==> src/rtl/mem_arb_pkg.sv <==
// Shared widths, arbitration state and read-tag type for mem_arbiter.
// Lock support in the top is enabled with MEM_ARB_LOCK_EN.
package mem_arb_pkg;

    localparam int unsigned ADDR_W = 16;
    localparam int unsigned DATA_W = 32;

    typedef enum logic [1:0] {
        FREE  = 2'd0,
        LOCK0 = 2'd1,
        LOCK1 = 2'd2
    } arb_state_e;

    typedef struct packed {
        logic valid;
        logic owner;
    } rd_tag_t;

    // Round-robin choice between the two requesters: 1 means requester 1 wins.
    function automatic logic rr_pick1(logic req0, logic req1, logic rr);
        return req1 && (!req0 || rr);
    endfunction

endpackage

==> src/rtl/mem_arb_if.sv <==
// Requester and memory-side signals of mem_arbiter, grouped with the arbiter as slave.
interface mem_arb_if;
    import mem_arb_pkg::*;

    logic              req0, req1;
    logic              wren0, wren1;
    logic [ADDR_W-1:0] address0, address1;
    logic [DATA_W-1:0] data0, data1;
    logic              lock0, lock1;
    logic              gnt0, gnt1;
    logic              rvalid0, rvalid1;
    logic [DATA_W-1:0] rdata;
    logic [ADDR_W-1:0] mem_address;
    logic [DATA_W-1:0] mem_data;
    logic              mem_wren;
    logic [DATA_W-1:0] mem_q;

    modport slave (
        input  req0, req1, wren0, wren1, address0, address1, data0, data1, lock0, lock1, mem_q,
        output gnt0, gnt1, rvalid0, rvalid1, rdata, mem_address, mem_data, mem_wren
    );

    modport master (
        output req0, req1, wren0, wren1, address0, address1, data0, data1, lock0, lock1, mem_q,
        input  gnt0, gnt1, rvalid0, rvalid1, rdata, mem_address, mem_data, mem_wren
    );

endinterface

==> src/rtl/rd_tag_pipe.sv <==
// RD_LATENCY-deep shift register carrying {valid, owner} for each granted read.
module rd_tag_pipe
    import mem_arb_pkg::*;
#(
    parameter int unsigned RD_LATENCY = 1
) (
    input  logic    clock,
    input  logic    reset,
    input  rd_tag_t tag_in,
    output rd_tag_t tag_out
);

    rd_tag_t stage_q [RD_LATENCY];

    always_ff @(posedge clock or posedge reset) begin
        if (reset) begin
            for (int i = 0; i < int'(RD_LATENCY); i++) begin
                stage_q[i] <= '0;
            end
        end else begin
            stage_q[0] <= tag_in;
            for (int i = 1; i < int'(RD_LATENCY); i++) begin
                stage_q[i] <= stage_q[i-1];
            end
        end
    end

    assign tag_out = stage_q[RD_LATENCY-1];

endmodule

==> src/rtl/mem_arbiter.sv <==
// Two-requester single-port memory arbiter with round-robin and optional burst lock.
// Define MEM_ARB_LOCK_EN to honour lock0/lock1; otherwise arbitration is pure round-robin.
module mem_arbiter
    import mem_arb_pkg::*;
#(
    parameter int unsigned RD_LATENCY = 1,
    parameter int unsigned MAX_LOCK   = 16
) (
    input logic      clock,
    input logic      reset,
    mem_arb_if.slave bus
);

    arb_state_e state_q, state_d;
    logic       rr_q, rr_d;
    logic       grant0, grant1;
    logic       free_any, free_win1;
    rd_tag_t    tag_in, tag_out;

`ifdef MEM_ARB_LOCK_EN
    localparam logic [7:0] MaxCnt = 8'(MAX_LOCK);
    logic [7:0] lock_cnt_q, lock_cnt_d;
`else
    logic unused_lock;
    assign unused_lock = bus.lock0 ^ bus.lock1;
`endif

    assign free_any  = bus.req0 || bus.req1;
    assign free_win1 = rr_pick1(bus.req0, bus.req1, rr_q);

    always_comb begin
        grant0  = 1'b0;
        grant1  = 1'b0;
        rr_d    = rr_q;
        state_d = state_q;
`ifdef MEM_ARB_LOCK_EN
        lock_cnt_d = lock_cnt_q;
`endif
        if (!reset) begin
`ifdef MEM_ARB_LOCK_EN
            if (state_q == LOCK0 && bus.req0) begin
                grant0     = 1'b1;
                lock_cnt_d = lock_cnt_q + 8'd1;
                if (lock_cnt_d == MaxCnt) begin
                    state_d = FREE;
                    rr_d    = 1'b1;
                end else if (!bus.lock0) begin
                    state_d = FREE;
                end
            end else if (state_q == LOCK1 && bus.req1) begin
                grant1     = 1'b1;
                lock_cnt_d = lock_cnt_q + 8'd1;
                if (lock_cnt_d == MaxCnt) begin
                    state_d = FREE;
                    rr_d    = 1'b0;
                end else if (!bus.lock1) begin
                    state_d = FREE;
                end
            end else begin
                // Owner dropped its request (or no lock held): arbitrate as FREE this cycle.
                state_d = FREE;
                if (free_any) begin
                    grant0 = !free_win1;
                    grant1 = free_win1;
                    if (bus.req0 && bus.req1) rr_d = !free_win1;
                    if (grant0 && bus.lock0) begin
                        state_d    = LOCK0;
                        lock_cnt_d = 8'd1;
                    end else if (grant1 && bus.lock1) begin
                        state_d    = LOCK1;
                        lock_cnt_d = 8'd1;
                    end
                end
            end
`else
            if (free_any) begin
                grant0 = !free_win1;
                grant1 = free_win1;
                if (bus.req0 && bus.req1) rr_d = !free_win1;
            end
`endif
        end
    end

    always_ff @(posedge clock or posedge reset) begin
        if (reset) begin
            state_q <= FREE;
            rr_q    <= 1'b0;
        end else begin
            state_q <= state_d;
            rr_q    <= rr_d;
        end
    end

`ifdef MEM_ARB_LOCK_EN
    always_ff @(posedge clock or posedge reset) begin
        if (reset) lock_cnt_q <= 8'd0;
        else       lock_cnt_q <= lock_cnt_d;
    end
`endif

    always_comb begin
        bus.gnt0        = grant0;
        bus.gnt1        = grant1;
        bus.mem_wren    = 1'b0;
        bus.mem_address = '0;
        bus.mem_data    = '0;
        if (grant0) begin
            bus.mem_wren    = bus.wren0;
            bus.mem_address = bus.address0;
            bus.mem_data    = bus.data0;
        end else if (grant1) begin
            bus.mem_wren    = bus.wren1;
            bus.mem_address = bus.address1;
            bus.mem_data    = bus.data1;
        end
    end

    assign tag_in.valid = (grant0 && !bus.wren0) || (grant1 && !bus.wren1);
    assign tag_in.owner = grant1;

    rd_tag_pipe #(
        .RD_LATENCY(RD_LATENCY)
    ) u_rd_tag_pipe (
        .clock  (clock),
        .reset  (reset),
        .tag_in (tag_in),
        .tag_out(tag_out)
    );

    assign bus.rvalid0 = tag_out.valid && !tag_out.owner;
    assign bus.rvalid1 = tag_out.valid && tag_out.owner;
    assign bus.rdata   = tag_out.valid ? bus.mem_q : '0;

endmodule

==> src/flat_wrapper.sv <==
// flat-port wrapper written by rule: the top's interface ports become plain ports
module mem_arbiter_flat import mem_arb_pkg::*;
#(
    parameter int unsigned RD_LATENCY = 1,
    parameter int unsigned MAX_LOCK   = 16
)
  (clock, reset, bus_req0, bus_req1, bus_wren0, bus_wren1, bus_address0, bus_address1, bus_data0, bus_data1, bus_lock0, bus_lock1, bus_mem_q, bus_gnt0, bus_gnt1, bus_rvalid0, bus_rvalid1, bus_rdata, bus_mem_address, bus_mem_data, bus_mem_wren);
  mem_arb_if bus_i ();
  input logic clock;
  input logic reset;
  input wire logic [$bits(bus_i.req0)-1:0] bus_req0;
  input wire logic [$bits(bus_i.req1)-1:0] bus_req1;
  input wire logic [$bits(bus_i.wren0)-1:0] bus_wren0;
  input wire logic [$bits(bus_i.wren1)-1:0] bus_wren1;
  input wire logic [$bits(bus_i.address0)-1:0] bus_address0;
  input wire logic [$bits(bus_i.address1)-1:0] bus_address1;
  input wire logic [$bits(bus_i.data0)-1:0] bus_data0;
  input wire logic [$bits(bus_i.data1)-1:0] bus_data1;
  input wire logic [$bits(bus_i.lock0)-1:0] bus_lock0;
  input wire logic [$bits(bus_i.lock1)-1:0] bus_lock1;
  input wire logic [$bits(bus_i.mem_q)-1:0] bus_mem_q;
  output wire logic [$bits(bus_i.gnt0)-1:0] bus_gnt0;
  output wire logic [$bits(bus_i.gnt1)-1:0] bus_gnt1;
  output wire logic [$bits(bus_i.rvalid0)-1:0] bus_rvalid0;
  output wire logic [$bits(bus_i.rvalid1)-1:0] bus_rvalid1;
  output wire logic [$bits(bus_i.rdata)-1:0] bus_rdata;
  output wire logic [$bits(bus_i.mem_address)-1:0] bus_mem_address;
  output wire logic [$bits(bus_i.mem_data)-1:0] bus_mem_data;
  output wire logic [$bits(bus_i.mem_wren)-1:0] bus_mem_wren;
  assign bus_i.req0 = bus_req0;
  assign bus_i.req1 = bus_req1;
  assign bus_i.wren0 = bus_wren0;
  assign bus_i.wren1 = bus_wren1;
  assign bus_i.address0 = bus_address0;
  assign bus_i.address1 = bus_address1;
  assign bus_i.data0 = bus_data0;
  assign bus_i.data1 = bus_data1;
  assign bus_i.lock0 = bus_lock0;
  assign bus_i.lock1 = bus_lock1;
  assign bus_i.mem_q = bus_mem_q;
  assign bus_gnt0 = bus_i.gnt0;
  assign bus_gnt1 = bus_i.gnt1;
  assign bus_rvalid0 = bus_i.rvalid0;
  assign bus_rvalid1 = bus_i.rvalid1;
  assign bus_rdata = bus_i.rdata;
  assign bus_mem_address = bus_i.mem_address;
  assign bus_mem_data = bus_i.mem_data;
  assign bus_mem_wren = bus_i.mem_wren;
  mem_arbiter #(.RD_LATENCY(RD_LATENCY), .MAX_LOCK(MAX_LOCK)) u_core (.clock(clock), .reset(reset), .bus(bus_i));
endmodule
==> config.mk <==
export PLATFORM = asap7
export DESIGN_NAME = mem_arbiter_flat
export DESIGN_NICKNAME = d
export VERILOG_FILES = /design/src/rtl/mem_arb_pkg.sv /design/src/rtl/mem_arb_if.sv /design/src/rtl/rd_tag_pipe.sv /design/src/rtl/mem_arbiter.sv /design/src/flat_wrapper.sv
export SDC_FILE = /design/constraint.sdc
export NUM_CORES = 1
export LEC_CHECK = 0
export BUFFER_PORTS_ARGS = -buffer_cell BUFx2_ASAP7_75t_R
export CORE_MARGIN = 3
export CORE_UTILIZATION = 31
export CORNER = TC
export CTS_BUF_LIST = BUFx4_ASAP7_75t_R BUFx8_ASAP7_75t_R BUFx16f_ASAP7_75t_R
export DETAILED_ROUTE_END_ITERATION = 10
export PLACE_DENSITY_LB_ADDON = 0.12
export SETUP_SLACK_MARGIN = 2.0
export SLEW_MARGIN = 10
export SYNTH_ARGS = -nofsm -noshare
export SYNTH_HDL_FRONTEND = slang
export SYNTH_SLANG_ARGS = --single-unit
==> constraint.sdc <==
# times in ps, capacitances in fF
create_clock -name clock -period 260 [get_ports clock]
set_input_delay 39 -clock clock [delete_from_list [all_inputs] [get_ports clock]]
set_output_delay 39 -clock clock [all_outputs]
set_load 2 [all_outputs]
**Yosys cells after proc, flatten, opt, wreduce, memory -nomap -nowiden**

Index checks and enable logic that the tools add are counted.

- Mux-type cells: 11
- Bitwise gates (word level): 1
- Reductions and logical operators: 15

Operator list:

| cell | count |
|---|---|
| two-way mux 32 bit | 3 |
| two-way mux 16 bit | 2 |
| logical AND 1 bit | 6 |
| two-way mux 1 bit | 6 |
| logical NOT 1 bit | 5 |
| logical OR 1 bit | 3 |
| AND reduction 3 bit | 1 |
| NOT 1 bit | 1 |

- Register bits after elaboration: 3
- Input port bits: 136
- Output and inout bits: 85

**Depth between registers and ports, before layout**

Gate-level depths: netlist of the first run.

- Depth after elaboration: 8
- Mapped depth: 5
- Gate-level depth less buffers: 3

**By module**

A second synthesis of the first run with hierarchy kept.

- Cells, all modules: 177
- Area, all modules: 17.511 um2

Modules (own cells, without submodules):

| module | times used | cells an instance | area an instance (um2) | sequential area each (um2) |
|---|---|---|---|---|
| mem_arbiter | 1 | 171 | 16.490 | 0.379 |
| rd_tag_pipe | 1 | 6 | 1.021 | 0.758 |

**Worst setup path after synthesis of the first run**

Ideal clock, no wire load.

- Path type: reg-to-output
- Start: register u_core.rr_q
- End: output port bus_mem_address[0]
- Arrival time: 175.1 ps
- Setup slack: 45.9 ps
- Cell stages (with the launch flop): 5
- Buffers on the path: 1
- Cells stage by stage: DFFASRHQNx1 > NAND2x1 > AND2x2 > BUFx2 > AO32x1

- Longest elaborated chain between the ends: 6

Ends and longest elaborated chain:

| element | RTL line | source |
|---|---|---|
| from (decl) | mem_arbiter.sv:15 | `logic rr_q, rr_d;` |
| from (signal assigned) | mem_arbiter.sv:91 | `rr_q <= rr_d;` |
| logical OR 1 bit * | mem_arb_pkg.sv:21 | `return req1 && (!req0 \|\| rr);` |
| logical AND 1 bit * | mem_arb_pkg.sv:21 |  |
| two-way mux 1 bit / logical NOT 1 bit (equally long branches) | mem_arbiter.sv:76, mem_arbiter.sv:77 |  |
| two-way mux 1 bit (on tied branches) | mem_arbiter.sv:39, mem_arbiter.sv:76 |  |
| two-way mux 16 bit / two-way mux 1 bit (equally long branches) | mem_arbiter.sv:112, mem_arbiter.sv:39 |  |
| two-way mux 16 bit * | mem_arbiter.sv:108 | `if (grant0) begin` |
| to (decl) | flat_wrapper.sv:27 | `output wire logic [$bits(bus_i.mem_address)-1:0] bus_mem_address;` |

Mark *: on every way between the ends. The rest lies on a longest branch, timed or not.

**Final worst setup path of the first run**

- Start: register u_core.rr_q
- End: output port bus_mem_data[21]

- Longest elaborated chain between the ends: 6

Ends and longest elaborated chain:

| element | RTL line | source |
|---|---|---|
| logical OR 1 bit * | mem_arb_pkg.sv:21 |  |
| logical AND 1 bit * | mem_arb_pkg.sv:21 |  |
| two-way mux 1 bit / logical NOT 1 bit (equally long branches) | mem_arbiter.sv:76, mem_arbiter.sv:77 |  |
| two-way mux 1 bit (on tied branches) | mem_arbiter.sv:39, mem_arbiter.sv:76 |  |
| two-way mux 32 bit / two-way mux 1 bit (equally long branches) | mem_arbiter.sv:112, mem_arbiter.sv:39 |  |
| two-way mux 32 bit * | mem_arbiter.sv:108 |  |
| to (decl) | flat_wrapper.sv:28 | `output wire logic [$bits(bus_i.mem_data)-1:0] bus_mem_data;` |

Marked as above.

==> flow_summary_export.csv, run 1 <==
group,metric,value,unit
power_and_ir_drop,total_power,0.274,mW
worst_setup_path,worstPathRequired,221,ps
yosys,synth.area.top_cells,"AND2x2, AO32x1, BUFx2",
cts,clk_pin_slew,10,ps
global_routing,grt.total_usage,7.93,%
die,die_h,13.5,µm
worst_setup_path,cp_max_fo,17,
power_and_ir_drop,p_clk_share,12.4,%
die,initial_core_util,32.2,%
die,core_area,54.7,µm²
placement,placed_cells,432,
global_routing,grt_pass1_wl,1.74,mm
worst_setup_path,critPathLaunchType,"flip-flop",
outcome,status,"finished with violations",
yosys,yosys_register_bits,3,
global_routing,grtUsagem4,9.16,%
yosys,synth_common_cells,"AND2x2, AO32x1, BUFx2",
yosys,async_reset_ff_share,100,%
sta,setup_viol,49,
sta,worst_slew_pin_slew,45.7,ps
outcome,violations,"negative setup slack",
cts,cts_tree,"built",
cts,cts_buffers,3,
yosys,synth_most_common_cell,"AND2x2",
yosys,yosysWarnings,1,
global_routing,gr-max-usage-layer,"M3",
placement,portBuffers,218,
power_and_ir_drop,swShare,38.9,%
job,drv_cap,0,
yosys,syn_area_per_cell,0.102,µm²
placement,hpwlAfterDp,1.15,mm
sta,min_period,273,ps
layout,layout.cells.non_filler,438,
power_and_ir_drop,internal_power,0.167,mW
global_routing,overflow,0,
yosys,syn_inst,173,
hold_path,hold_path_class,"primary input to flip-flop",
drt,routed_wirelength,1.28,mm
yosys,synth_top_area_share,41.7,%
worst_setup_path,critPathArrivalTime,234,ps
layout,final_util,65.0,%
placement,place_ws,21.6,ps
die,rows,27,
cts,clock_path_buffers,2,
die,die_x,13.5,µm
yosys,syn-cell-area,17.6,µm²
sta,slew_violations,0,
drt,avgRoutedWirePerCell,2.92,µm
sta,rsz0062_at_grt,"yes",
worst_setup_path,critPathKind,"flip-flop to primary output",
yosys,synth-seq-area-share,6.46,%
yosys,synth_cell_type_count,14,
power_and_ir_drop,p_per_area,7690,nW/µm²
yosys,synth-main-ff-cell,"DFFASRHQNx1",
global_routing,grt_use_m2,10.9,%
cts,cts-htree-levels,1,
cts,clock-sinks,3,
global_routing,grt_use_m3,11.7,%
die,io_pins,221,
worst_setup_path,end_kind,"primary output",
sta,fin_ws,-13.0,ps
drt,drcViolationCount,0,
layout,nFillCells,341,
cts,clock_latency,44,ps
layout,syn2layout_area_growth,102,%
sta,relSlewSlack,85.7,%
sta,final.period_utilization,105,%
global_routing,grt_max_degree,34,
sta,skew,0.545,ps
cts,cts_root_buf,"BUFx4",
layout,diodes,0,
die,die_area,183,µm²
power_and_ir_drop,p_comb_share,80.7,%
global_routing,grt_pass1_vias,2640,
layout,drive_gt1_share,83.1,%
sta,finalHoldViolCount,0,
layout,fin_area,35.6,µm²
sta,fmax,3660,MHz
power_and_ir_drop,irDropWorstVdd,2550,µV
power_and_ir_drop,leakagePower,36.1,nW
layout,fin_nets,521,
drt,final_antenna_net_count,0,
drt,vias,2721,
cts,cts_hold_buf,0,
placement,globalplace.congestion,0.523,
yosys,yosys.area.top_type,"AND2x2",
power_and_ir_drop,seq_power_share,7.0,%
placement,placed_cell_area,34.0,µm²
power_and_ir_drop,p_sw,0.106,mW
drt,first_iter_violations,142,
drt,first_pass_iters,3,
drt,via_per_inst,6.21,
placed cells by master (no fill, tap or decap), drive strengths merged:
cell type    n
AND2        84
AND3         2
AO32        50
BUF        233
DFFASRHQN    3
INV          4
NAND2        1
NOR2         2
OA21         1
TIEHI        3
XNOR2        1
area by class of cell:
class | instances | area (µm²) | share of cell area (%)
clock buffers | 4 | 0.408 | 1.15
inverters | 4 | 0.204 | 0.574
well taps | 54 | 1.57 | 4.42
repair buffers | 229 | 18.2 | 51.1
flip-flops and latches | 3 | 1.14 | 3.20
multi-input cells | 141 | 14.0 | 39.2
tie cells | 3 | 0.131 | 0.369
kinds of logic after synthesis:
| logic type | share of synthesized area [%] |
|---|---|
| flops | 6.46 |
| simple gates | 44.2 |
| other cells | 0.248 |
| compound gates | 33.7 |
| xor+xnor | 0.993 |
| buf+inv | 14.4 |
power by group through the flow:
stage	Clock (mW)	Combinational, mW	Sequential [mW]
global route	0.0353	0.233	0.0194
global placement	0	0.200	0.0202
CTS	0.0341	0.217	0.0192
detailed placement	0	0.200	0.0203
finish	0.0338	0.221	0.0191
floorplan	0	0.115	0.0198
sequential cells by signal, indices dropped and copies added, names as in the netlist:
name and count:
u_core.u_rd_tag_pipe.tag_out 2, u_core.rr_q 1
per-stage QoR:
stage | setup TNS [ps] | hold WS [ps]
floorplan | 0 | 50.1
global placement | 0 | 62.7
detailed placement | 0 | 63.2
CTS | -616 | 21.0
global route | -937 | 21.4
finish | -562 | 20.2
critical path: stages, from the launching register on:
cell and delay (ps):
DFFASRHQNx1 64, NAND2x1 18, AND2x4 26, BUFx6f 23, AO32x1 34, BUFx2 23
timing repair:
action	in CTS	in global routing
endpoints found under the setup margin	50	83
gates resized for setup	37	9
setup buffers	1	0
gates cloned	0	1
pin swaps	2	7
metal layers:
| metal | routed length [µm] | vias up |
|---|---|---|
| M3 | 424 | 281 |
| M2 | 294 | 1230 |
| M7 | 0 | - |
| M4 | 293 | 148 |
| M6 | 0 | 0 |
| M1 | - | 1060 |
| M5 | 269 | 2 |
worst paths after layout:
path,startpoint,end,slack (ps),cells past startpoint
max in group asynchronous,reset,u_core.u_rd_tag_pipe.tag_out[0]$_DFF_PP0_,204,3
setup reg to reg,u_core.rr_q$_DFFE_PP0P_,u_core.u_rd_tag_pipe.tag_out[1]$_DFF_PP0_,78,4
hold / removal,bus_req1,u_core.u_rd_tag_pipe.tag_out[0]$_DFF_PP0_,20,2
min in group asynchronous,reset,u_core.u_rd_tag_pipe.tag_out[1]$_DFF_PP0_,34,3
hold reg to reg,u_core.rr_q$_DFFE_PP0P_,u_core.rr_q$_DFFE_PP0P_,78,2
setup / recovery,u_core.rr_q$_DFFE_PP0P_,bus_mem_data[21],-13,5
Note: power is estimated with default switching activity, not from simulation.
==> inputs of run 2 (changes only) <==
--- a/config.mk
+++ b/config.mk
@@ -16,4 +16,6 @@
 export SLEW_MARGIN = 10
 export SYNTH_ARGS = -nofsm -noshare
 export SYNTH_HDL_FRONTEND = slang
+export SYNTH_HIERARCHICAL = 1
+export SYNTH_MINIMUM_KEEP_SIZE = 0
 export SYNTH_SLANG_ARGS = --single-unit
==> flow_summary_export.csv, run 2 <==
group,metric,value,unit
power_and_ir_drop,p_clk_share,12.6,%
layout,largest_register_ffs,2,
yosys,yosys_register_bits,3,
drt,first_iter_violations,142,
cts,clk_pin_slew,10,ps
yosys,syn-cell-area,17.5,µm²
yosys,synth.area.top_cells,"AND2x2, AO32x1, BUFx2",
sta,min_period,275,ps
sta,slew_violations,0,
layout,final_cell_mix,"BUFx2, AND2x2, BUFx3",
sta,worst_slew_pin_slew,77.1,ps
die,die_x,13.5,µm
worst_setup_path,cp_max_fo,22,
sta,setup_viol,49,
drt,final_antenna_net_count,0,
job,drv_cap,0,
die,rows,26,
worst_setup_path,path_cells,"OA21x2 -> BUFx6f -> AO32x1 -> BUFx3",
placement,globalplace.congestion,0.524,
drt,vias,2679,
worst_setup_path,critPathLaunchType,"flip-flop",
yosys,yosysWarnings,34,
power_and_ir_drop,leakagePower,36.8,nW
worst_setup_path,critical_path.max_stage_delay,68,ps
sta,finalSetupTns,-605,ps
power_and_ir_drop,irDropWorstVdd,2040,µV
power_and_ir_drop,p_comb_share,80.5,%
yosys,syn_area_per_cell,0.0989,µm²
sta,finalHoldViolCount,0,
layout,drive_gt1_share,83.4,%
power_and_ir_drop,seq_power_share,7.0,%
power_and_ir_drop,p_sw,0.108,mW
drt,first_pass_iters,4,
yosys,synth_most_common_cell,"AND2x2",
sta,fin_ws,-15.3,ps
worst_setup_path,path_delay_family,"compound AO/OA/AOI/OAI gates",
worst_setup_path,worstPathRequired,221,ps
yosys,synth_common_cells,"AND2x2, AO32x1, BUFx2",
worst_setup_path,critPathKind,"flip-flop to primary output",
layout,fin_nets,523,
die,die_area,183,µm²
cts,clock-sinks,3,
cts,cts_root_buf,"BUFx4",
yosys,async_reset_ff_share,100,%
yosys,synth_xor_area_share,0.999,%
sta,relSlewSlack,75.9,%
die,core_area,52.3,µm²
worst_setup_path,cpMaxStageDelayCell,"DFFASRHQNx1",
power_and_ir_drop,total_power,0.278,mW
drt,routed_wirelength,1.25,mm
yosys,synth_compound_area_share,33.9,%
global_routing,grt_pass1_vias,2602,
placement,portBuffers,218,
power_and_ir_drop,internal_power,0.170,mW
drt,avgRoutedWirePerCell,2.86,µm
layout,final_common_cell,"BUFx2",
global_routing,overflow,0,
outcome,status,"finished with violations",
layout,nFillCells,343,
sta,skew,0.366,ps
layout,diodes,0,
die,initial_core_util,33.5,%
worst_setup_path,end_kind,"primary output",
yosys,synth-main-ff-cell,"DFFASRHQNx1",
cts,clock_latency,44,ps
global_routing,grt.total_usage,7.73,%
die,die_h,13.5,µm
yosys,yosys.area_share.simple,44.5,%
power_and_ir_drop,swShare,38.9,%
sta,fmax,3630,MHz
outcome,violations,"negative setup slack",
yosys,yosys.area.top_type,"AND2x2",
yosys,synthAdderAreaFrac,0,%
hold_path,hold_path_class,"primary input to async pin",
yosys,synth_top_area_share,42.5,%
layout,syn2layout_area_growth,104,%
cts,clock_path_buffers,2,
sta,rsz0062_at_grt,"yes",
yosys,synth_cell_type_count,15,
cts,cts-htree-levels,1,
power_and_ir_drop,p_per_area,7780,nW/µm²
worst_setup_path,critPathArrivalTime,236,ps
global_routing,grt_max_degree,74,
placement,hpwlAfterDp,1.12,mm
global_routing,grt_pass1_wl,1.66,mm
die,io_pins,221,
sta,final.period_utilization,106,%
cts,cts_tree,"built",
worst_setup_path,cp.buffers_inverters,2,
cts,cts_buffers,3,
yosys,synth_comb_area_leader,"simple AND/OR/NAND/NOR gates",
drt,drcViolationCount,0,
yosys,synth-seq-area-share,6.49,%
yosys,syn_inst,177,
drt,via_per_inst,6.12,
-- run 2: cell families (layout without fill, tap and decap cells) --
kind of cell	after synthesis	count (layout)
buf+inv	31	239
flops	3	3
compound gates	51	51
other cells	2	3
xor+xnor	1	1
simple gates	89	89
-- run 2: per-stage QoR --
step	utilization [%]	cell area (µm²)	setup slack (ps)	instances	hold slack, ps
after global placement	64.6	33.8	18.0	430	45.7
after detailed placement	64.6	33.8	17.7	430	45.7
final	68.3	35.7	-15.3	438	15.9
after floorplan	-	17.6	40.9	178	20.8
after CTS	68.1	35.6	-14.5	438	15.8
after global routing	68.3	35.7	-20.2	438	17.2
-- run 2: final cells by class --
type / instances / area [µm²] / area share, %
clock buffer: 4 / 0.408 / 1.14
inverter: 7 / 0.408 / 1.14
multi-input combinational: 141 / 14.0 / 39.2
sequential: 3 / 1.14 / 3.18
tap: 52 / 1.52 / 4.24
tie: 3 / 0.131 / 0.367
timing repair buffer: 228 / 18.1 / 50.7
-- run 2: repair_timing --
item,4_1_cts,5_1_grt
resized for setup,60,3
setup buffers,1,0
pin swaps,2,0
cloned,2,0
hold buffers,1,0
endpoints found under the hold margin,2,0
endpoints found under the setup margin,50,50
-- run 2: worst reg2reg max path, stage delays in order (launching register included) --
cell and delay, ps:
DFFASRHQNx1 68, NAND2x1 24, AND2x4 27, BUFx6f 22, AO32x1 26
-- run 2: path summary, 6_finish.rpt --
path                            slack, ps                                        end                     from  cells after the start
worst max register to register         76  u_core/u_rd_tag_pipe/tag_out[1]$_DFF_PP0_  u_core/rr_q$_DFFE_PP0P_                      4
worst min register to register         81                    u_core/rr_q$_DFFE_PP0P_  u_core/rr_q$_DFFE_PP0P_                      2
worst max-delay path                  -15                           bus_mem_data[14]  u_core/rr_q$_DFFE_PP0P_                      4
worst min-delay path                   16  u_core/u_rd_tag_pipe/tag_out[0]$_DFF_PP0_                    reset                      3
min in group clock                     19  u_core/u_rd_tag_pipe/tag_out[0]$_DFF_PP0_                 bus_req1                      2
max in group asynchronous             214                    u_core/rr_q$_DFFE_PP0P_                    reset                      3
-- run 2: per-layer routing --
metal,global-route usage [%],up-vias,routed length [µm]
M6,0,0,0
M2,9.55,1230,259
M1,-,1064,-
M7,0,-,0
M5,9.07,2,228
M4,11.2,109,371
M3,10.4,274,392
-- run 2: power groups by stage --
stage | logic, mW | registers [mW] | clock network [mW]
finish | 0.224 | 0.0193 | 0.0349
global route | 0.236 | 0.0195 | 0.0359
CTS | 0.226 | 0.0193 | 0.0353
detailed placement | 0.201 | 0.0204 | 0
global placement | 0.200 | 0.0202 | 0
floorplan | 0.114 | 0.0198 | 0
==> inputs of run 3 (changes only) <==
--- a/config.mk
+++ b/config.mk
@@ -16,6 +16,4 @@
 export SLEW_MARGIN = 10
 export SYNTH_ARGS = -nofsm -noshare
 export SYNTH_HDL_FRONTEND = slang
-export SYNTH_HIERARCHICAL = 1
-export SYNTH_MINIMUM_KEEP_SIZE = 0
 export SYNTH_SLANG_ARGS = --single-unit
==> constraint.sdc (replaced) <==
# times in ps, capacitances in fF
create_clock -name clock -period 260 [get_ports clock]
set_input_delay 26 -clock clock [delete_from_list [all_inputs] [get_ports clock]]
set_output_delay 26 -clock clock [all_outputs]
set_load 2 [all_outputs]
==> flow_summary_export.csv, run 3 (synthesis results as in run 1) <==
group,metric,value,unit
outcome,status,"finished, final reports clean",
worst_setup_path,reg2reg_to,"u_core.u_rd_tag_pipe.tag_out[1]$_DFF_PP0_",
cts,cts_buffers,3,
global_routing,grt_pass1_wl,1.68,mm
cts,cts_hold_buf,0,
layout,nFillCells,345,
power_and_ir_drop,irDropWorstVdd,2370,µV
drt,drcViolationCount,0,
die,rows,27,
global_routing,grt.total_usage,7.68,%
layout,largest_register_ffs,2,
hold_path,hold_path_class,"primary input to flip-flop",
worst_setup_path,critPathArrivalTime,234,ps
cts,cts_root_buf,"BUFx4",
global_routing,grt_pass1_vias,2553,
sta,setup_viol,0,
placement,globalplace.congestion,0.518,
worst_setup_path,worstPathRequired,234,ps
drt,first_iter_violations,97,
cts,clock_path_buffers,2,
power_and_ir_drop,leakagePower,36.9,nW
worst_setup_path,r2r_slack,75,ps
job,drv_cap,0,
layout,final_cell_mix,"BUFx2, AND2x2, BUFx3",
worst_setup_path,timing.rr.start,"u_core.rr_q$_DFFE_PP0P_",
placement,portBuffers,218,
hold_path,hold_end,"u_core.u_rd_tag_pipe.tag_out[0]$_DFF_PP0_",
drt,final_antenna_net_count,0,
hold_path,min_path_cells,2,
layout,final_common_cell,"BUFx2",
worst_setup_path,critPathKind,"flip-flop to primary output",
hold_path,hold_start,"bus_req1",
cts,clk_pin_slew,10,ps
drt,first_pass_iters,4,
sta,slew_violations,0,
drt,vias,2692,
power_and_ir_drop,total_power,0.280,mW
drt,avgRoutedWirePerCell,2.88,µm
worst_setup_path,path_cells,"OA21x2 -> BUFx12f -> AO32x1 -> BUFx3",
sta,finalSetupTns,0,ps
power_and_ir_drop,p_per_area,7810,nW/µm²
sta,skew,0.289,ps
worst_setup_path,critPathLaunchType,"flip-flop",
cts,cts_tree,"built",
layout,multi_input_area,14.0,µm²
sta,finalHoldViolCount,0,
worst_setup_path,cpMaxStageDelayCell,"DFFASRHQNx1",
die,io_pins,221,
layout,diodes,0,
worst_setup_path,path_delay_family,"compound AO/OA/AOI/OAI gates",
global_routing,grt_max_degree,35,
sta,min_period,260,ps
sta,final.period_utilization,99.9,%
die,die_h,13.5,µm
layout,drive_gt1_share,83.2,%
sta,rsz0062_at_grt,"yes",
sta,relSlewSlack,78.4,%
drt,routed_wirelength,1.27,mm
worst_setup_path,critical_path.max_stage_delay,66,ps
sta,worst_slew_pin_slew,69.1,ps
cts,clock-sinks,3,
worst_setup_path,cp_max_fo,29,
die,die_area,183,µm²
worst_setup_path,reg2regPathDepth,4,
layout,fin_nets,523,
worst_setup_path,end_kind,"primary output",
drt,via_per_inst,6.12,
placement,hpwlAfterDp,1.14,mm
die,core_area,54.7,µm²
sta,fmax,3850,MHz
global_routing,overflow,0,
layout,register_area,1.14,µm²
worst_setup_path,cp.buffers_inverters,2,
die,initial_core_util,32.2,%
cts,clock_latency,43,ps
cts,cts-htree-levels,1,
die,die_x,13.5,µm
layout,syn2layout_area_growth,104,%
[run 3: per-stage QoR]
| stage | utilization, % | cell area, µm² | std cells | hold slack, ps | setup slack, ps |
|---|---|---|---|---|---|
| finish | 65.6 | 35.9 | 440 | 7.46 | 0.237 |
| global route | 65.6 | 35.9 | 440 | 8.25 | -7.28 |
| CTS | 64.3 | 35.2 | 438 | 6.26 | -1.08 |
| detailed placement | 61.9 | 33.9 | 432 | 52.8 | 29.0 |
| global placement | 61.9 | 33.9 | 432 | 52.7 | 28.7 |
| floorplan | - | 17.7 | 175 | 37.1 | 58.9 |
[run 3: how the worst max path moves through the flow]
stage | from | to | cells after the start
after global routing | u_core.rr_q$_DFFE_PP0P_ | bus_mem_address[1] | 4
final | u_core.rr_q$_DFFE_PP0P_ | bus_mem_address[5] | 4
after CTS | u_core.rr_q$_DFFE_PP0P_ | bus_mem_data[7] | 5
after detailed placement | u_core.rr_q$_DFFE_PP0P_ | bus_mem_data[17] | 4
after floorplan | u_core.rr_q$_DFFE_PP0P_ | bus_mem_address[0] | 4
after global placement | u_core.rr_q$_DFFE_PP0P_ | bus_mem_data[12] | 4
[run 3: power by group]
part / leakage [nW] / internal (mW) / total [mW] / switching [mW]
registers: 0.493 / 0.0160 / 0.0191 / 0.00305
clock network: 0.477 / 0.0271 / 0.0337 / 0.00660
logic: 36.0 / 0.130 / 0.228 / 0.0975
[run 3: worst register-to-register path: stages, from the launching register on]
cell,delay (ps)
DFFASRHQNx1,66
NAND2x1,23
AND2x4,28
BUFx6f,24
AO32x1,26
[run 3: per-layer routing]
layer	global-route usage [%]	up-vias	wire length, µm
M6	0	0	0
M5	8.66	0	253
M2	10.8	1197	293
M4	8.61	130	290
M1	-	1063	-
M7	0	-	0
M3	11.3	302	427
[run 3: what timing repair did]
| item | CTS | global route |
|---|---|---|
| endpoints found under the setup margin | 50 | 49 |
| setup buffers | 2 | 1 |
| gates cloned | 0 | 1 |
| pin swaps | 21 | 3 |
| resized for setup | 34 | 25 |
[run 3: cell type report]
cell class	instances	share of cell area (%)
tie	3	0.365
clock buffer	4	1.14
multi-input combinational	141	38.9
timing repair buffer	231	51.5
sequential	3	3.17
inverter	4	0.568
tap	54	4.38
